This design was run with modified .lib files in place of the original ASAP7 PDK's. Gate delays, capacitances and power were changed (see the excerpt below), so these are not the results of the original ASAP7. The PDK's .lef, .gds and wire RC files are unchanged.

`config.mk`:
```
export PLATFORM = asap7
export DESIGN_NAME = ucode_sequencer
export DESIGN_NICKNAME = d
export VERILOG_FILES = /design/src/rtl/ucode_pkg.sv /design/src/rtl/ucode_next_addr.sv /design/src/rtl/ucode_sequencer.sv
export SDC_FILE = /design/constraint.sdc
export NUM_CORES = 1
export LEC_CHECK = 0
export BUFFER_PORTS_ARGS = -buffer_cell BUFx2_ASAP7_75t_R
export CORE_ASPECT_RATIO = 0.75
export CORE_UTILIZATION = 41
export CORNER = TC
export DETAILED_ROUTE_END_ITERATION = 8
export PLACE_DENSITY = 0.79
export SYNTH_ARGS = -nofsm -noshare
export SYNTH_HDL_FRONTEND = slang
export SYNTH_SLANG_ARGS = --single-unit
export TC_NLDM_LIB_FILES = /design/modified/asap7sc7p5t_AO_RVT_TT_nldm_211120.lib /design/modified/asap7sc7p5t_INVBUF_RVT_TT_nldm_220122.lib /design/modified/asap7sc7p5t_OA_RVT_TT_nldm_211120.lib /design/modified/asap7sc7p5t_SIMPLE_RVT_TT_nldm_211120.lib /design/modified/asap7sc7p5t_SEQ_RVT_TT_nldm_220123.lib
```
`constraint.sdc`:
```
# times in ps, capacitances in fF
create_clock -name clk -period 210 [get_ports clk]
set_clock_uncertainty 15 [all_clocks]
set_input_delay 21 -clock clk [delete_from_list [all_inputs] [get_ports clk]]
set_output_delay 21 -clock clk [all_outputs]
set_load 2 [all_outputs]
```
`src/rtl/ucode_pkg.sv`:
```
// rtl/ucode_pkg.sv - shared microcode types, control-word field map and state encoding
package ucode_pkg;

    localparam int CTRL_W  = 69;
    localparam int UADDR_W = 9;

    localparam int SEQ_OP_HI   = 68;
    localparam int SEQ_OP_LO   = 66;
    localparam int NEXT_HI     = 65;
    localparam int NEXT_LO     = 57;
    localparam int MEM_REQ_BIT = 56;

    localparam logic [UADDR_W-1:0] CB_BASE_DEFAULT   = 9'h100;
    localparam logic [UADDR_W-1:0] IRQ_UADDR_DEFAULT = 9'h1E0;
    localparam logic [7:0]         CB_PREFIX         = 8'hCB;

    typedef enum logic [2:0] {
        SEQ_NEXT       = 3'd0,
        SEQ_END        = 3'd1,
        SEQ_END_IF_NOT = 3'd2,
        SEQ_JUMP_IF    = 3'd3,
        SEQ_HALT       = 3'd4,
        SEQ_RSV5       = 3'd5,
        SEQ_RSV6       = 3'd6,
        SEQ_RSV7       = 3'd7
    } seq_op_t;

    typedef enum logic [1:0] {
        ST_FETCH    = 2'd0,
        ST_FETCH_CB = 2'd1,
        ST_EXEC     = 2'd2,
        ST_HALT     = 2'd3
    } state_t;

    function automatic seq_op_t ctrl_seq_op(input logic [CTRL_W-1:0] word);
        return seq_op_t'(word[SEQ_OP_HI:SEQ_OP_LO]);
    endfunction

endpackage

```
`src/rtl/ucode_next_addr.sv`:
```
// rtl/ucode_next_addr.sv - combinational successor address/state for a completing micro-step
module ucode_next_addr
    import ucode_pkg::*;
#(
    parameter logic [UADDR_W-1:0] IRQ_UADDR = IRQ_UADDR_DEFAULT
) (
    input  seq_op_t              seq_op,
    input  logic [UADDR_W-1:0]   next_field,
    input  logic [UADDR_W-1:0]   cur_uaddr,
    input  logic                 cond_true,
    input  logic                 irq_pending,
    input  logic                 ime,
    output logic [UADDR_W-1:0]   next_uaddr,
    output state_t               next_state,
    output logic                 irq_entry
);

    logic finish;

    always_comb begin
        next_uaddr = cur_uaddr;
        next_state = ST_EXEC;
        irq_entry  = 1'b0;
        finish     = 1'b0;
        case (seq_op)
            SEQ_NEXT:                    next_uaddr = next_field;
            SEQ_END_IF_NOT, SEQ_JUMP_IF: begin
                if (cond_true) next_uaddr = next_field;
                else           finish     = 1'b1;
            end
            SEQ_HALT:                    next_state = ST_HALT;
            default:                     finish     = 1'b1;
        endcase
        // Instruction boundary: the only point where an interrupt may be taken.
        if (finish) begin
            if (irq_pending && ime) begin
                next_uaddr = IRQ_UADDR;
                irq_entry  = 1'b1;
            end else begin
                next_state = ST_FETCH;
            end
        end
    end

endmodule

```
`src/rtl/ucode_sequencer.sv`:
```
// rtl/ucode_sequencer.sv - microcode sequencer top; UCODE_HALT_BUG_EN enables the HALT-bug PC inhibit
module ucode_sequencer
    import ucode_pkg::*;
#(
    parameter logic [UADDR_W-1:0] CB_BASE   = CB_BASE_DEFAULT,
    parameter logic [UADDR_W-1:0] IRQ_UADDR = IRQ_UADDR_DEFAULT
) (
    input  logic                 clk,
    input  logic                 rst,
    input  logic [7:0]           instr_byte,
    input  logic                 instr_valid,
    input  logic [CTRL_W-1:0]    ctrl,
    input  logic                 mem_ready,
    input  logic                 cond_true,
    input  logic                 ime,
    input  logic                 irq_pending,
    output logic [UADDR_W-1:0]   uaddr,
    output logic                 fetch_req,
    output logic                 ctrl_commit,
    output logic                 irq_ack,
    output logic                 halted,
    output logic                 pc_inc_inhibit
);

    state_t              state;
    seq_op_t             seq_op;
    logic                step_done;
    logic [UADDR_W-1:0]  na_uaddr;
    state_t              na_state;
    logic                na_irq;
    logic                ctrl_unused;

    assign seq_op      = ctrl_seq_op(ctrl);
    assign step_done   = !ctrl[MEM_REQ_BIT] || mem_ready;
    assign ctrl_unused = ^ctrl[MEM_REQ_BIT-1:0];

    assign fetch_req   = !rst && (state == ST_FETCH || state == ST_FETCH_CB);
    assign ctrl_commit = !rst && (state == ST_EXEC) && step_done;

    ucode_next_addr #(
        .IRQ_UADDR (IRQ_UADDR)
    ) u_next_addr (
        .seq_op      (seq_op),
        .next_field  (ctrl[NEXT_HI:NEXT_LO]),
        .cur_uaddr   (uaddr),
        .cond_true   (cond_true),
        .irq_pending (irq_pending),
        .ime         (ime),
        .next_uaddr  (na_uaddr),
        .next_state  (na_state),
        .irq_entry   (na_irq)
    );

    always_ff @(posedge clk) begin
        if (rst) begin
            state   <= ST_FETCH;
            uaddr   <= '0;
            irq_ack <= 1'b0;
            halted  <= 1'b0;
        end else begin
            irq_ack <= 1'b0;
            case (state)
                ST_FETCH: begin
                    if (instr_valid) begin
                        if (instr_byte == CB_PREFIX) begin
                            state <= ST_FETCH_CB;
                        end else begin
                            uaddr <= {1'b0, instr_byte};
                            state <= ST_EXEC;
                        end
                    end
                end
                ST_FETCH_CB: begin
                    if (instr_valid) begin
                        uaddr <= CB_BASE + {1'b0, instr_byte};
                        state <= ST_EXEC;
                    end
                end
                ST_EXEC: begin
                    if (step_done) begin
                        uaddr   <= na_uaddr;
                        state   <= na_state;
                        irq_ack <= na_irq;
                        halted  <= (na_state == ST_HALT);
                    end
                end
                ST_HALT: begin
                    // Any pending interrupt wakes the core; ime decides entry vs. plain resume.
                    if (irq_pending) begin
                        halted <= 1'b0;
                        if (ime) begin
                            uaddr   <= IRQ_UADDR;
                            irq_ack <= 1'b1;
                            state   <= ST_EXEC;
                        end else begin
                            state   <= ST_FETCH;
                        end
                    end
                end
                default: state <= ST_FETCH;
            endcase
        end
    end

`ifdef UCODE_HALT_BUG_EN
    logic halt_irq_seen;
    logic bug_pending;

    always_ff @(posedge clk) begin
        if (rst) begin
            halt_irq_seen <= 1'b0;
            bug_pending   <= 1'b0;
        end else begin
            if (state == ST_EXEC && step_done && seq_op == SEQ_HALT)
                halt_irq_seen <= irq_pending;
            // Resuming from HALT with an already-pending interrupt re-reads the next byte.
            if (state == ST_HALT && irq_pending && !ime)
                bug_pending <= halt_irq_seen;
            else if (state == ST_FETCH && instr_valid)
                bug_pending <= 1'b0;
        end
    end

    assign pc_inc_inhibit = !rst && bug_pending && (state == ST_FETCH) && instr_valid;
`else
    assign pc_inc_inhibit = 1'b0;
`endif

endmodule
```
`asap7_excerpts/config.mk`:
```
# From asap7/config.mk (excerpt)
# The design's config.mk overrides what is set with ?=.
export DONT_USE_CELLS          = *x1p*_ASAP7* *xp*_ASAP7*
export DONT_USE_CELLS          += SDF* ICG*
export IO_PLACER_H             ?= M4
export IO_PLACER_V             ?= M5
export PLACE_DENSITY ?= 0.60
export MIN_ROUTING_LAYER       ?= M2
export MIN_CLK_ROUTING_LAYER   ?= M4
export MAX_ROUTING_LAYER       ?= M7
```
`asap7_excerpts/tech.lef`:
```
# From asap7/lef/asap7_tech_1x_201209.lef (excerpt)
LAYER M2
  TYPE ROUTING ;
  DIRECTION HORIZONTAL ;
  WIDTH 0.018 ;
  PITCH 0.045 0.036 ;
END M2
LAYER M3
  TYPE ROUTING ;
  DIRECTION VERTICAL ;
  PITCH 0.036 ;
  WIDTH 0.018 ;
END M3
LAYER M4
  TYPE ROUTING ;
  DIRECTION HORIZONTAL ;
  PITCH 0.048 ;
  WIDTH 0.024 ;
END M4
LAYER M5
  TYPE ROUTING ;
  DIRECTION VERTICAL ;
  PITCH 0.048 ;
  WIDTH 0.024 ;
END M5
LAYER M6
  TYPE ROUTING ;
  DIRECTION HORIZONTAL ;
  PITCH 0.064 ;
  WIDTH 0.032 ;
END M6
LAYER M7
  TYPE ROUTING ;
  DIRECTION VERTICAL ;
  PITCH 0.064 ;
  WIDTH 0.032 ;
  TYPE ROUTING ;
  DIRECTION VERTICAL ;
END M7
# From asap7/lef/asap7sc7p5t_28_R_1x_220121a.lef (excerpt)
SITE asap7sc7p5t
  CLASS CORE ;
  SIZE 0.054 BY 0.270 ;
END asap7sc7p5t
```
`asap7_excerpts/setRC.tcl`:
```
# From asap7/setRC.tcl (excerpt)
# Resistance in kohm and capacitance in fF, per um of wire. Final timing uses extracted values instead.
set_layer_rc -layer M2 -resistance 4.62311E-02 -capacitance 1.84542E-01
set_layer_rc -layer M3 -resistance 3.63251E-02 -capacitance 1.53955E-01
set_layer_rc -layer M4 -resistance 2.03083E-02 -capacitance 1.89434E-01
set_layer_rc -layer M5 -resistance 1.93005E-02 -capacitance 1.71593E-01
set_layer_rc -layer M6 -resistance 1.18619E-02 -capacitance 1.76146E-01
set_layer_rc -layer M7 -resistance 1.25311E-02 -capacitance 1.47030E-01
set_wire_rc -signal -resistance 3.23151E-02 -capacitance 1.73323E-01
set_wire_rc -clock -resistance 5.13971E-02 -capacitance 1.44549E-01
```
`asap7_excerpts/modified/cells.lib`:
```
/* modified .lib (not the original values) */
/* Excerpt of the modified library that the flow read. It holds, for a selection of cell families,
   the type with the most instances after synthesis (run 1). It also covers part of the worst setup
   path after layout (run 1). Delay tables are given for some arcs of that path, cut to the rows and
   columns near its slews and loads. Of an arc's conditions, only those that set its delay on the
   path are kept. The other tables are samples, cut to their first index points. Units and nominal
   conditions, the same in each file, are given once. Everything else is left out. */
/* /design/modified/asap7sc7p5t_AO_RVT_TT_nldm_211120.lib (modified) */
library (asap7sc7p5t_AO_RVT_TT_nldm_211120) {
  delay_model : table_lookup;
  capacitive_load_unit (1,ff);
  leakage_power_unit : "1pW";
  time_unit : "1ps";
  voltage_unit : "1V";
  nom_voltage : 0.7;
  lu_table_template (delay_template_7x7_x1) {
    variable_1 : input_net_transition;
    variable_2 : total_output_net_capacitance;
  }
  power_lut_template (power_template_7x7_x1) {
    variable_1 : input_transition_time;
    variable_2 : total_output_net_capacitance;
  }
  cell (AO32x1_ASAP7_75t_R) {
    area : 0.11664;
    leakage_power () {
      value : 105.864;
    }
    pin (Y) {
      direction : output;
      function : "(A1 * A2 * A3) + (B1 * B2)";
      max_capacitance : 46.08;
      timing () {
        related_pin : "A1";
        timing_sense : positive_unate;
        timing_type : combinational;
        cell_rise (delay_template_7x7_x1) {
          index_1 ("5, 10");
          index_2 ("0.72, 1.44");
          values ( \
            "12.2917, 14.3304", \
            "13.0101, 15.0785" \
          );
        }
      }
      internal_power () {
        related_pin : "B2";
        when : "(!A1 * !A2 * !A3 * B1)";
        rise_power (power_template_7x7_x1) {
          index_1 ("5, 10, 20");
          index_2 ("0.72, 1.44, 2.88");
          values ( \
            "0.109924, 0.113911, 0.118019", \
            "0.107224, 0.111164, 0.115376", \
            "0.103079, 0.106023, 0.109136" \
          );
        }
      }
    }
    pin (A1) {
      direction : input;
      capacitance : 0.361727;
    }
    pin (A2) {
      direction : input;
      capacitance : 0.300148;
    }
    pin (A3) {
      direction : input;
      capacitance : 0.335035;
    }
    pin (B1) {
      direction : input;
      capacitance : 0.318997;
    }
    pin (B2) {
      direction : input;
      capacitance : 0.288816;
    }
  }
}
/* /design/modified/asap7sc7p5t_INVBUF_RVT_TT_nldm_220122.lib (modified) */
library (asap7sc7p5t_INVBUF_RVT_TT_nldm_211120) {
  lu_table_template (delay_template_7x7_x1) {
    variable_1 : input_net_transition;
    variable_2 : total_output_net_capacitance;
  }
  power_lut_template (power_template_7x7_x1) {
    variable_1 : input_transition_time;
    variable_2 : total_output_net_capacitance;
  }
  cell (BUFx2_ASAP7_75t_R) {
    area : 0.0729;
    pin (Y) {
      direction : output;
      function : "A";
      max_capacitance : 92.16;
      timing () {
        related_pin : "A";
        timing_sense : positive_unate;
        timing_type : combinational;
        cell_fall (delay_template_7x7_x1) {
          index_1 ("5, 10");
          index_2 ("1.44, 2.88");
          values ( \
            "14.5905, 16.999", \
            "15.9219, 18.3475" \
          );
        }
      }
    }
    pin (A) {
      direction : input;
      capacitance : 0.454137;
    }
  }
  cell (BUFx6f_ASAP7_75t_R) {
    area : 0.1458;
    leakage_power () {
      value : 388.808;
    }
    pin (Y) {
      direction : output;
      function : "A";
      max_capacitance : 184.32;
      internal_power () {
        related_pin : "A";
        rise_power (power_template_7x7_x1) {
          index_1 ("5, 10");
          index_2 ("2.88, 5.76");
          values ( \
            "0.600863, 0.628081", \
            "0.588493, 0.613757" \
          );
        }
      }
    }
    pin (A) {
      direction : input;
      capacitance : 1.02244;
    }
  }
  cell (INVx1_ASAP7_75t_R) {
    area : 0.04374;
    leakage_power () {
      value : 31.2069;
    }
    pin (Y) {
      direction : output;
      function : "!A";
      max_capacitance : 46.08;
    }
    pin (A) {
      direction : input;
      capacitance : 0.464946;
    }
  }
  cell (INVx2_ASAP7_75t_R) {
    area : 0.05832;
    pin (Y) {
      direction : output;
      function : "!A";
      max_capacitance : 92.16;
      timing () {
        related_pin : "A";
        timing_sense : negative_unate;
        timing_type : combinational;
        cell_fall (delay_template_7x7_x1) {
          index_1 ("20, 40, 80");
          index_2 ("1.44, 2.88, 5.76");
          values ( \
            "5.94896, 8.04599, 11.2262", \
            "7.81188, 10.7103, 15.0235", \
            "10.1924, 14.2018, 20.2371" \
          );
        }
      }
    }
    pin (A) {
      direction : input;
      capacitance : 0.894607;
    }
  }
}
/* /design/modified/asap7sc7p5t_OA_RVT_TT_nldm_211120.lib (modified) */
library (asap7sc7p5t_OA_RVT_TT_nldm_211120) {
  lu_table_template (delay_template_7x7_x1) {
    variable_1 : input_net_transition;
    variable_2 : total_output_net_capacitance;
  }
  cell (OA211x2_ASAP7_75t_R) {
    area : 0.11664;
    leakage_power () {
      value : 123.588;
    }
    pin (Y) {
      direction : output;
      function : "(A1 * B * C) + (A2 * B * C)";
      max_capacitance : 92.16;
      timing () {
        related_pin : "C";
        timing_sense : positive_unate;
        timing_type : combinational;
        when : "(A1 * A2 * B)";
        cell_fall (delay_template_7x7_x1) {
          index_1 ("5, 10, 20");
          index_2 ("1.44, 2.88");
          values ( \
            "23.6837, 26.2788", \
            "24.7347, 27.3449", \
            "26.9466, 29.554" \
          );
        }
      }
    }
    pin (A1) {
      direction : input;
      capacitance : 0.444164;
    }
    pin (A2) {
      direction : input;
      capacitance : 0.470386;
    }
    pin (B) {
      direction : input;
      capacitance : 0.358369;
    }
    pin (C) {
      direction : input;
      capacitance : 0.368053;
    }
  }
}
/* /design/modified/asap7sc7p5t_SIMPLE_RVT_TT_nldm_211120.lib (modified) */
library (asap7sc7p5t_SIMPLE_RVT_TT_nldm_211120) {
  lu_table_template (delay_template_7x7_x1) {
    variable_1 : input_net_transition;
    variable_2 : total_output_net_capacitance;
  }
  cell (AND2x2_ASAP7_75t_R) {
    area : 0.08748;
    leakage_power () {
      value : 145.292;
    }
    pin (Y) {
      direction : output;
      function : "(A * B)";
      max_capacitance : 92.16;
      timing () {
        related_pin : "B";
        timing_sense : positive_unate;
        timing_type : combinational;
        cell_fall (delay_template_7x7_x1) {
          index_1 ("10, 20");
          index_2 ("1.44, 2.88, 5.76");
          values ( \
            "17.1793, 19.7619, 24.1567", \
            "20.2292, 22.795, 27.202" \
          );
        }
      }
    }
    pin (A) {
      direction : input;
      capacitance : 0.338328;
    }
    pin (B) {
      direction : input;
      capacitance : 0.368425;
    }
  }
  cell (NAND2x1_ASAP7_75t_R) {
    area : 0.08748;
    leakage_power () {
      value : 84.849;
    }
    pin (Y) {
      direction : output;
      function : "(!A) + (!B)";
      max_capacitance : 46.08;
      timing () {
        related_pin : "A";
        timing_sense : negative_unate;
        timing_type : combinational;
        cell_rise (delay_template_7x7_x1) {
          index_1 ("5, 10, 20");
          index_2 ("0.72, 1.44");
          values ( \
            "6.95266, 8.93867", \
            "8.10197, 10.1532", \
            "10.553, 12.5655" \
          );
        }
      }
    }
    pin (A) {
      direction : input;
      capacitance : 0.881263;
    }
    pin (B) {
      direction : input;
      capacitance : 0.881395;
    }
  }
  cell (NOR2x1_ASAP7_75t_R) {
    area : 0.08748;
    leakage_power () {
      value : 80.4215;
    }
    pin (Y) {
      direction : output;
      function : "(!A * !B)";
      max_capacitance : 46.08;
      timing () {
        related_pin : "A";
        timing_sense : negative_unate;
        timing_type : combinational;
        cell_rise (delay_template_7x7_x1) {
          index_1 ("5, 10");
          index_2 ("0.72, 1.44");
          values ( \
            "8.16661, 10.6354", \
            "9.48967, 11.9779" \
          );
        }
      }
    }
    pin (A) {
      direction : input;
      capacitance : 0.741006;
    }
    pin (B) {
      direction : input;
      capacitance : 0.752713;
    }
  }
  cell (OR2x4_ASAP7_75t_R) {
    area : 0.11664;
    leakage_power () {
      value : 180.816;
    }
    pin (Y) {
      direction : output;
      function : "(A) + (B)";
      max_capacitance : 184.32;
      timing () {
        related_pin : "A";
        timing_sense : positive_unate;
        timing_type : combinational;
        cell_rise (delay_template_7x7_x1) {
          index_1 ("5, 10, 20");
          index_2 ("2.88, 5.76");
          values ( \
            "17.328, 19.9923", \
            "18.5019, 21.1822", \
            "20.9603, 23.6239" \
          );
        }
      }
    }
    pin (A) {
      direction : input;
      capacitance : 0.343687;
    }
    pin (B) {
      direction : input;
      capacitance : 0.353568;
    }
  }
  cell (TIELOx1_ASAP7_75t_R) {
    area : 0.04374;
    leakage_power () {
      value : 1.78804;
    }
    pin (L) {
      direction : output;
      function : "0";
    }
  }
}
/* /design/modified/asap7sc7p5t_SEQ_RVT_TT_nldm_220123.lib (modified) */
library (asap7sc7p5t_SEQ_RVT_TT_nldm_220123) {
  lu_table_template (delay_template_7x7) {
    variable_1 : input_net_transition;
    variable_2 : total_output_net_capacitance;
  }
  power_lut_template (passive_power_template_7x1) {
    variable_1 : input_transition_time;
  }
  cell (DFFHQNx1_ASAP7_75t_R) {
    area : 0.2916;
    leakage_power () {
      value : 181.492;
    }
    pin (QN) {
      direction : output;
      function : "IQN";
      max_capacitance : 46.08;
      timing () {
        related_pin : "CLK";
        timing_sense : non_unate;
        timing_type : rising_edge;
        cell_rise (delay_template_7x7) {
          index_1 ("10, 20");
          index_2 ("5.76, 11.52");
          values ( \
            "50.0715, 65.9068", \
            "52.2556, 68.0908" \
          );
        }
      }
    }
    pin (CLK) {
      direction : input;
      capacitance : 0.34181;
      internal_power () {
        when : "(!D * !QN)";
        fall_power (passive_power_template_7x1) {
          index_1 ("5, 10");
          values ( \
            "0.74025, 0.735822" \
          );
        }
      }
    }
    pin (D) {
      direction : input;
      capacitance : 0.402352;
    }
    ff (IQN,IQNN) {
      clocked_on : "CLK";
      next_state : "!D";
    }
  }
}
```
Results with the modified .lib:
# Use of the excerpt's cells after synthesis (run 1)
# cell count area_um2
set synth_cell_usage {}
lappend synth_cell_usage {INVx1 20 0.875}
lappend synth_cell_usage {DFFHQNx1 13 3.791}
lappend synth_cell_usage {NOR2x1 11 0.962}
lappend synth_cell_usage {AO32x1 10 1.166}
lappend synth_cell_usage {NAND2x1 10 0.875}
lappend synth_cell_usage {OA211x2 8 0.933}
lappend synth_cell_usage {BUFx6f 7 1.021}
lappend synth_cell_usage {AND2x2 5 0.437}
lappend synth_cell_usage {OR2x4 4 0.467}
lappend synth_cell_usage {BUFx2 3 0.219}
lappend synth_cell_usage {INVx2 2 0.117}
lappend synth_cell_usage {TIELOx1 1 0.044}
lappend synth_cell_usage {{types not in the excerpt (18)} 41 4.957}
lappend synth_cell_usage {{all cells} 135 15.863}

# Worst setup path after layout (run 1), arc by arc
# With extracted wires. A load is pins plus wire; the timer also models wire resistance, so a delay can differ from the table's value at that load.
dict set report layout_launch {
  path_type {reg-to-output}
  launch_clock_arrival_ps 29.9
}
# cell arc edge_in_out wire_delay_in_ps input_transition_ps fanout load_fF arc_delay_ps
set layout_arcs {}
lappend layout_arcs {DFFHQNx1 {CLK to QN} {rise to rise} 0.0 15.5 10 6.37 52.7}
lappend layout_arcs {INVx2 {A to Y} {rise to fall} 0.7 45.6 6 3.37 11.8}
lappend layout_arcs {AND2x2 {B to Y} {fall to fall} 0.3 14.0 3 1.62 18.7}
lappend layout_arcs {OA211x2 {C to Y} {fall to fall} 0.1 9.4 2 0.95 23.7}
lappend layout_arcs {BUFx2 {A to Y} {fall to fall} 0.1 8.7 1 2.18 16.7}
dict set report layout_path_end {
  arrival_ps 154.9
  required_time_ps 174.0
  setup_slack_ps 19.1
}

Results with the modified .lib:
==> results.sh, run 1 <==
export IMPL_status="finished, final reports clean"
export IMPL_synthesis_area_sq_um=15.9
export IMPL_n_fill_cell=206
export IMPL_clockBufferDepth=2
export IMPL_peakVddDrop_v=0.00291
export IMPL_rsz0062_at_grt="no"
export IMPL_hp_class="primary input to flop"
export IMPL_placed_area_sq_um=18.3
export IMPL_cp_slowest_cell="DFFHQNx1"
export IMPL_cts_root_buf="BUFx2"
export IMPL_worstPathCellList="INVx2 -> AND2x2 -> OA211x2 -> BUFx2"
export IMPL_critPathLaunch="state[1]"
export IMPL_maxCapViolCount=0
export IMPL_routabilityCongestion=0.515
export IMPL_grt_pass1_vias=1286
export IMPL_nets=252
export IMPL_ys_types=30
export IMPL_drcViolationCount=0
export IMPL_cts_tree="built"
export IMPL_design_area_sq_um=18.7
export IMPL_cp_arrival_ps=155
export IMPL_post_route_min_period_ps=191
export IMPL_drt_vias_per_instance=6.16
export IMPL_die_w_microns=9.18
export IMPL_pin_count=98
export IMPL_post_place_ws_ps=37.5
export IMPL_wire_per_inst_microns=1.61
export IMPL_clk_latency_ps=30
export IMPL_cts_htree_levels=1
export IMPL_drt_iter0_markers=41
export IMPL_grt_pass1_wl_microns=543
export IMPL_cts_buffers=3
export IMPL_critPathLaunchType="flop"
export IMPL_die_area_sq_um=67.8
export IMPL_power_uw=235
export IMPL_critPathCaptureType="output port"
export IMPL_finalHoldViolCount=0
export IMPL_yosysWarningCount=1
export IMPL_min_period_over_period=0.909
export IMPL_slew_violations=0
export IMPL_dp_hpwl_microns=267
export IMPL_clock_sinks=13
export IMPL_critical_path_class="flop to output port"
export IMPL_row_count=19
export IMPL_fmax_mhz=5240
export IMPL_slowest_delay_ps=53
export IMPL_grt_use_total=0.0629
export IMPL_cts_setup_buffers=0
export IMPL_r2r_start="state[1]"
export IMPL_firstDrtPassIters=3
export IMPL_max_slew_margin=0.858
export IMPL_placeableCoreArea_sq_um=36.6
export IMPL_start_util=0.434
export IMPL_grt_remaining_overflow=0
export IMPL_synthCells=135
export IMPL_ant_nets=0
export IMPL_synth_nets=219
export IMPL_cts_resized=0
export IMPL_power_density_nw_per_um2=12600
export IMPL_tns_ps=0
export IMPL_port_buffer_count=40
export IMPL_ys_ff_latch=13
export IMPL_holdCritStartpoint="instr_byte[5]"
export IMPL_vias=1263
export IMPL_setup_slack_ps=19.1
export IMPL_syn_area_per_cell_sq_um=0.118
export IMPL_grt_max_degree=18
export IMPL_die_h_microns=7.39
export IMPL_drive_gt1_frac=0.479
export IMPL_p_leak_nw=13.0
export IMPL_syn_to_final_growth_pct=17.9
export IMPL_tightest_slew_ps=45.6
export IMPL_ys_seq_area_frac=0.239
export IMPL_crit_fanout=10
export IMPL_finalSetupViolCount=0
export IMPL_routed_wirelength_microns=330
export IMPL_worst_ep_required_time_ps=174
export IMPL_n_antenna_cell=0
export IMPL_cts_hold_fix_buffers=2
export IMPL_path_clk_slew_ps=16
## state kept, by name (all words and copies together) (netlist names)
register	count
state	2
uaddr	9
halted	1
irq_ack	1
## layer usage
layer	track usage	up-vias	wire length, microns
M7	0	-	0
M3	0.116	88	134
M5	0.0341	0	22
M2	0.141	637	141
M1	-	516	-
M6	0	0	0
M4	0.0177	22	31
## stage by stage
step                utilization  hold WS (ps)  cells
floorplan                     -          17.7    135
global placement          0.500          20.0    199
detailed placement        0.500          20.4    199
CTS                       0.512         0.203    205
global route              0.512         0.687    205
finish                    0.512          1.22    205
## cell families after synthesis
| family | count (synthesis) | synth area share |
|---|---|---|
| buffers and inverters | 37 | 0.170 |
| AO/OA/AOI/OAI | 42 | 0.311 |
| AND/OR/NAND/NOR | 42 | 0.278 |
| flip-flops | 13 | 0.239 |
| other | 1 | 0.00276 |
## worst max-delay path: cells and delay by family (launching register included)
kind	cells	cell delay [ps]
flops	1	53
simple gates	1	19
buf+inv	2	29
compound gates	1	24
## synth_stat cells
| library cell | instances | share of area |
|---|---|---|
| INVx1 | 20 | 0.055 |
| DFFHQNx1 | 13 | 0.24 |
| NOR2x1 | 11 | 0.061 |
| AO32x1 | 10 | 0.074 |
| NAND2x1 | 10 | 0.055 |
| OA211x2 | 8 | 0.059 |
| BUFx6f | 7 | 0.064 |
| AO21x1 | 6 | 0.033 |
| AND2x2 | 5 | 0.028 |
| OA21x2 | 5 | 0.032 |
| BUFx3 | 4 | 0.022 |
| OR2x2 | 4 | 0.022 |
| OR2x4 | 4 | 0.029 |
| AO221x1 | 3 | 0.028 |
| AOI21x1 | 3 | 0.022 |
| BUFx2 | 3 | 0.014 |
| OAI21x1 | 3 | 0.022 |
| AND3x1 | 2 | 0.011 |
| AOI211x1 | 2 | 0.022 |
| INVx2 | 2 | 0.0074 |
| AND2x4 | 1 | 0.0092 |
| AND3x4 | 1 | 0.013 |
| AND4x1 | 1 | 0.0064 |
| AO21x2 | 1 | 0.0064 |
| AOI221x1 | 1 | 0.013 |
| BUFx4f | 1 | 0.0074 |
| NAND3x2 | 1 | 0.018 |
| NOR3x2 | 1 | 0.018 |
| OR4x1 | 1 | 0.0064 |
| TIELOx1 | 1 | 0.0028 |
## where the power goes
part	switching [mW]	internal (mW)	leakage, nW
clock	0.0188	0.0232	0.259
sequential	0.00497	0.107	2.31
combinational	0.0313	0.0504	10.4
## final cells by class
type	count	area (sq um)	area share
clock buffer	4	0.292	0.0156
multi-input combinational	84	9.33	0.499
inverter	22	0.991	0.0530
tap	38	1.11	0.0592
timing repair buffer	43	3.15	0.168
sequential	13	3.79	0.203
tie	1	0.0437	0.00234
## final timing paths
path | endpoint | slack (ps) | cells past startpoint
setup reg to reg | uaddr[1] | 36 | 5
hold reg to reg | uaddr[8] | 22 | 2
setup / recovery | ctrl_commit | 19 | 4
hold / removal | uaddr[5] | 1 | 4
## layout by cell type (no fill, tap or decap)
cell	count
BUFx2	46
INVx1	20
DFFHQNx1	13
NOR2x1	11
NAND2x1	10
AO32x1	10
OA211x2	8
AO21x1	6
AND2x2	5
OA21x2	5
OR2x2	4
OR2x4	4
AO221x1	3
AOI21x1	3
OAI21x1	3
INVx2	2
AND3x1	2
AOI211x1	2
AND2x4	1
AOI221x1	1
AND4x1	1
AND3x4	1
NAND3x2	1
NOR3x2	1
AO21x2	1
OR4x1	1
TIELOx1	1
BUFx3	1
Power figures use the tool's default switching activity.
==> run 2, diff against run 1 <==
Settings changed: CORE_ASPECT_RATIO 0.75 to 0.9, CORE_UTILIZATION 41 to 43, CTS_BUF_LIST set to BUFx4_ASAP7_75t_R BUFx8_ASAP7_75t_R, PLACE_DENSITY 0.79 to 0.82.
Clock period 210 ps to 190 ps, I/O delays scaled along.
Results with the modified .lib:
==> run 2 against run 1 <==
The run now ends with negative hold slack unresolved. Cell area increased by 7.8%. Via count rose by 3.6%. Total power grew 19%. Sequential share of layout area is 1.4 points lower. Global-route usage rose by 0.26 points. Worst hold slack lost 1.4 ps. Critical path type unchanged.
==> results.sh, run 2 (same netlist as run 1, synthesis figures left out) <==
export IMPL_worst_ep_required_time_ps=156
export IMPL_tightest_slew_ps=40.9
export IMPL_finalSetupViolCount=0
export IMPL_grt_pass1_wl_microns=540
export IMPL_sw_frac_of_total=0.226
export IMPL_start_util=0.439
export IMPL_critPathCaptureType="output port"
export IMPL_setup_slack_ps=3.54
export IMPL_final_util=0.558
export IMPL_drt_iter0_markers=25
export IMPL_ant_nets=0
export IMPL_n_antenna_cell=0
export IMPL_rsz0062_at_grt="no"
export IMPL_min_period_over_period=0.981
export IMPL_fmax_mhz=5360
export IMPL_die_area_sq_um=65.2
export IMPL_post_route_min_period_ps=186
export IMPL_path_clk_slew_ps=13
export IMPL_crit_fanout=6
export IMPL_drive_gt1_frac=0.533
export IMPL_path_buf_inv=1
export IMPL_p_seq_frac=0.438
export IMPL_whs_ps=-0.168
export IMPL_firstDrtPassIters=2
export IMPL_row_count=21
export IMPL_die_h_microns=7.76
export IMPL_largest_reg_flops=9
export IMPL_cp_arrival_ps=152
export IMPL_placed_area_sq_um=18.5
export IMPL_post_place_ws_ps=25.8
export IMPL_layout_commonest_cell="BUFx2"
export IMPL_peakVddDrop_v=0.00364
export IMPL_largest_register="uaddr"
export IMPL_holdCritStartpoint="instr_valid"
export IMPL_hp_class="primary input to flop"
export IMPL_cp_slowest_cell="DFFHQNx2"
export IMPL_grt_pass1_vias=1311
export IMPL_top_usage_layer="M2"
export IMPL_switchingPower_uw=63.6
export IMPL_drt_vias_per_instance=5.79
export IMPL_clock_sinks=13
export IMPL_tns_ps=0
export IMPL_p_leak_nw=14.4
export IMPL_nets=269
export IMPL_design_area_sq_um=20.2
export IMPL_m4_usage=0.0325
export IMPL_clk_latency_ps=37
export IMPL_grt_use_total=0.0655
export IMPL_n_fill_cell=216
export IMPL_syn_to_final_growth_pct=27.1
export IMPL_dp_hpwl_microns=261
export IMPL_maxCapViolCount=0
export IMPL_routabilityCongestion=0.496
export IMPL_slowest_delay_ps=50
export IMPL_cts_buffers=3
export IMPL_vias=1309
export IMPL_die_w_microns=8.40
export IMPL_r2r_slack_ps=15
export IMPL_pin_count=98
export IMPL_routed_wirelength_microns=330
export IMPL_violations="negative hold slack"
export IMPL_clkPwrFrac=0.209
export IMPL_port_buffer_count=40
export IMPL_layout_common_cells="58 x BUFx2, 20 x INVx1, 12 x DFFHQNx1"
export IMPL_status="complete, but fails checks"
export IMPL_clockBufferDepth=2
export IMPL_cts_root_buf="BUFx4"
export IMPL_r2r_end="uaddr[5]"
export IMPL_cpLargestDelayFamily="flip-flops"
export IMPL_reg_top3="uaddr x9, state x2"
export IMPL_placeableCoreArea_sq_um=36.1
export IMPL_r2r_cells=6
export IMPL_critical_path_class="flop to output port"
export IMPL_power_density_nw_per_um2=13900
export IMPL_finalHoldViolCount=1
export IMPL_r2r_start="state[1]"
export IMPL_grt_max_degree=18
export IMPL_cts_htree_levels=1
export IMPL_wire_per_inst_microns=1.46
export IMPL_max_slew_margin=0.872
export IMPL_min_to="state[0]"
export IMPL_slew_violations=0
export IMPL_internal_power_uw=217
export IMPL_whs_path_depth=4
export IMPL_critPathLaunchType="flop"
export IMPL_grt_remaining_overflow=0
export IMPL_m3_usage=0.124
export IMPL_drcViolationCount=0
export IMPL_power_share_combinational=0.354
export IMPL_cts_tree="built"
export IMPL_worstPathCellList="AND2x2 -> OA211x2 -> BUFx2"
export IMPL_m2_usage=0.137
[run 2: power by group through the flow]
stage	clock [mW]	sequential, mW	combinational (mW)
4_1_cts	0.0587	0.123	0.100
6_report	0.0587	0.123	0.0994
3_5_place_dp	0	0.126	0.0912
2_1_floorplan	0	0.126	0.0820
3_3_place_gp	0	0.126	0.0900
5_1_grt	0.0618	0.123	0.104
[run 2: cell type report]
class | instances | area [sq um] | area share
multi-input combinational | 84 | 9.33 | 0.463
timing repair buffer | 60 | 4.40 | 0.218
sequential | 13 | 3.81 | 0.189
tap | 42 | 1.22 | 0.0607
inverter | 22 | 0.991 | 0.0492
clock buffer | 3 | 0.306 | 0.0152
clock inverter | 1 | 0.0583 | 0.00289
tie | 1 | 0.0437 | 0.00217
[run 2: metrics by stage]
stage	hold WS [ps]	std cells	power (mW)
detailed placement	18.5	204	0.217
CTS	0.527	226	0.282
global placement	18.5	204	0.216
global route	0.267	226	0.289
finish	-0.168	226	0.281
floorplan	15.7	135	0.208
[run 2: worst max-delay path by stage]
stage,to,cells past startpoint,from,slack (ps)
finish,ctrl_commit,3,state[0],4
global route,ctrl_commit,3,state[0],1
CTS,ctrl_commit,3,state[0],2
detailed placement,uaddr[0],4,state[0],26
global placement,uaddr[3],4,state[0],27
floorplan,uaddr[0],6,state[1],28
[run 2: per-layer routing]
layer / wire length (microns) / share of wire / up-vias
M7: 0 / 0 / -
M6: 0 / 0 / 0
M5: 13 / 0.039 / 0
M4: 40 / 0.12 / 17
M3: 144 / 0.44 / 75
M2: 131 / 0.40 / 667
M1: - / - / 550
[run 2: what timing repair did]
item | CTS | global route
resized for setup | 0 | 1
endpoints found under the hold margin | 11 | 0
setup endpoints to repair | 0 | 1
hold buffers | 18 | 0
setup buffers | 0 | 0
[run 2: worst min-delay path, stage by stage]
cell      delay, ps
BUFx2            12
NOR2x1           12
AOI211x1          6
OA21x2           14
==> run 3, diff against run 2 <==
Settings changed: CELL_PAD_IN_SITES_DETAIL_PLACEMENT set to 2, CELL_PAD_IN_SITES_GLOBAL_PLACEMENT set to 2, CORE_UTILIZATION 43 to 23, SYNTH_HIERARCHICAL set to 1, SYNTH_MINIMUM_KEEP_SIZE set to 0.
Results with the modified .lib:
==> run 3 against run 2 <==
The flow now finishes without violations. Sequential cell count unchanged. Clock power up 16%. Global-route usage down 1.4 points.
==> results.sh, run 3 <==
export IMPL_power_density_nw_per_um2=23000
export IMPL_grt_remaining_overflow=0
export IMPL_drive_gt1_frac=0.566
export IMPL_ant_nets=0
export IMPL_clock_sinks=13
export IMPL_worstPathCellList="BUFx3 -> BUFx3 -> AND2x2 -> BUFx2"
export IMPL_finalHoldViolCount=0
export IMPL_max_slew_margin=0.880
export IMPL_clk_latency_ps=37
export IMPL_largest_reg_flops=9
export IMPL_cts_htree_levels=1
export IMPL_cp_arrival_ps=147
export IMPL_row_count=29
export IMPL_layout_common_cells="49 x BUFx2, 25 x AND2x2, 23 x INVx1"
export IMPL_status="finished, final reports clean"
export IMPL_cpLargestDelayFamily="buffers and inverters"
export IMPL_synth_comb_area_leader="simple AND/OR/NAND/NOR gates"
export IMPL_reg_top3="uaddr x9, state x2"
export IMPL_post_route_min_period_ps=181
export IMPL_crit_fanout=14
export IMPL_syn_area_per_cell_sq_um=0.110
export IMPL_finalSetupViolCount=0
export IMPL_peakVddDrop_v=0.00381
export IMPL_placed_area_sq_um=19.9
export IMPL_critPathCaptureType="output port"
export IMPL_cp_slowest_cell="DFFHQNx1"
export IMPL_routed_wirelength_microns=452
export IMPL_cts_resized=0
export IMPL_worst_ep_required_time_ps=156
export IMPL_critical_path_class="flop to output port"
export IMPL_whs_ps=2.11
export IMPL_slowest_delay_ps=36
export IMPL_tns_ps=0
export IMPL_maxCapViolCount=0
export IMPL_ys_types=27
export IMPL_routabilityCongestion=0.525
export IMPL_syn_to_final_growth_pct=26.7
export IMPL_synth_top_area_frac=0.227
export IMPL_cts_tree="built"
export IMPL_power_uw=485
export IMPL_synth_top_area_cell="DFFHQNx1"
export IMPL_synth_nets=236
export IMPL_ys_seq_area_frac=0.227
export IMPL_synth_xor_area_frac=0
export IMPL_min_period_over_period=0.951
export IMPL_n_fill_cell=440
export IMPL_firstDrtPassIters=2
export IMPL_ys_ff_latch=13
export IMPL_vias=1423
export IMPL_synth_compound_area_frac=0.283
export IMPL_die_h_microns=10.1
export IMPL_path_buf_inv=3
export IMPL_grt_max_degree=15
export IMPL_path_clk_slew_ps=13
export IMPL_port_buffer_count=40
export IMPL_fmax_mhz=5530
export IMPL_final_util=0.303
export IMPL_rsz0062_at_grt="no"
export IMPL_p_leak_nw=15.5
export IMPL_hp_class="primary input to flop"
export IMPL_synthSimpleGateAreaFrac=0.311
export IMPL_synthFlopType="DFFHQNx1"
export IMPL_grt_pass1_vias=1498
export IMPL_nets=281
export IMPL_grt_pass1_wl_microns=729
export IMPL_pin_count=98
export IMPL_drcViolationCount=0
export IMPL_design_area_sq_um=21.1
export IMPL_largest_register="uaddr"
export IMPL_n_antenna_cell=0
export IMPL_cpMostUsedCell="BUFx3"
export IMPL_die_w_microns=11.0
export IMPL_placeableCoreArea_sq_um=69.8
export IMPL_drt_vias_per_instance=5.60
export IMPL_synth_async_sr_flop_share=0
export IMPL_tightest_slew_ps=38.4
export IMPL_r2r_slack_ps=14
export IMPL_synthesis_area_sq_um=16.7
export IMPL_grt_use_total=0.0518
export IMPL_synth_area_leaders="DFFHQNx1 23%, AND2x2 13%, BUFx6f 7.9%"
export IMPL_layout_commonest_cell="BUFx2"
export IMPL_critPathLaunchType="flop"
export IMPL_cts_buffers=3
export IMPL_cts_root_buf="BUFx4"
export IMPL_synthTopCellsByCount="25 x AND2x2, 23 x INVx1, 13 x DFFHQNx1"
export IMPL_die_area_sq_um=111
export IMPL_synthAdderAreaFrac=0
export IMPL_wire_per_inst_microns=1.78
export IMPL_synth_most_common_cell="AND2x2"
export IMPL_slew_violations=0
export IMPL_synthCells=152
export IMPL_dp_hpwl_microns=343
export IMPL_start_util=0.239
export IMPL_clockBufferDepth=2
export IMPL_yosysWarningCount=33
export IMPL_drt_iter0_markers=36
run 3: changes by cell type after synthesis, sizes merged, moves of 5 or more:
| cell | before | now |
|---|---|---|
| NOR2 | 11 | 3 |
| AO22 | 0 | 5 |
| OR3 | 0 | 8 |
| AO32 | 10 | 3 |
| AND2 | 6 | 26 |
run 3: area by class of cell:
| cell class | instances | area, sq um | area share |
|---|---|---|---|
| tie cells | 1 | 0.0437 | 0.00207 |
| clock buffers | 4 | 0.408 | 0.0193 |
| inverters | 26 | 1.18 | 0.0559 |
| repair buffers | 55 | 4.10 | 0.194 |
| flip-flops and latches | 13 | 3.79 | 0.179 |
| multi-input cells | 97 | 9.91 | 0.469 |
| well taps | 58 | 1.69 | 0.0801 |
run 3: final timing paths:
kind                                from        end  depth (start not counted)
worst max-delay path            state[1]  fetch_req                          4
worst min-delay path                 ime    irq_ack                          5
worst max register to register  state[0]   uaddr[8]                          6
worst min register to register  uaddr[5]   uaddr[5]                          2
run 3: cell families (layout without fill, tap and decap cells):
group           after synthesis  after routing
simple gates                 55             55
compound gates               42             42
buf+inv                      41             85
flops                        13             13
other cells                   1              1
run 3: through the flow:
stage,std cells,setup slack [ps]
floorplan,152,6.04
finish,254,9.30
global placement,239,18.4
global route,254,3.85
CTS,254,1.88
detailed placement,239,17.1
run 3: timing repair:
action | 4_1_cts | 5_1_grt
endpoints found under the hold margin | 10 | 0
hold buffers | 9 | 0
setup endpoints to repair | 1 | 1
pin swaps | 0 | 0
gates cloned | 0 | 0
setup buffers | 2 | 1
run 3: report_power, final:
part / leakage, nW / switching, mW / internal [mW]
Sequential: 2.32 / 0.00699 / 0.151
Clock: 0.454 / 0.0227 / 0.0452
Combinational: 12.7 / 0.0923 / 0.167
Total: 15.5 / 0.122 / 0.363
run 3: worst register-to-register path, delay by kind of cell (launching register included):
kind,cells,stage delay (ps)
AO/OA/AOI/OAI,1,18
buffers and inverters,2,26
flip-flops,1,36
AND/OR/NAND/NOR,3,73
run 3: layer usage:
| metal | track usage | wire, microns | up-vias |
|---|---|---|---|
| M1 | - | - | 586 |
| M2 | 0.118 | 198 | 746 |
| M3 | 0.100 | 203 | 70 |
| M4 | 0.0212 | 33 | 21 |
| M5 | 0.0116 | 16 | 0 |
| M6 | 0 | 0 | 0 |
| M7 | 0 | 0 | - |
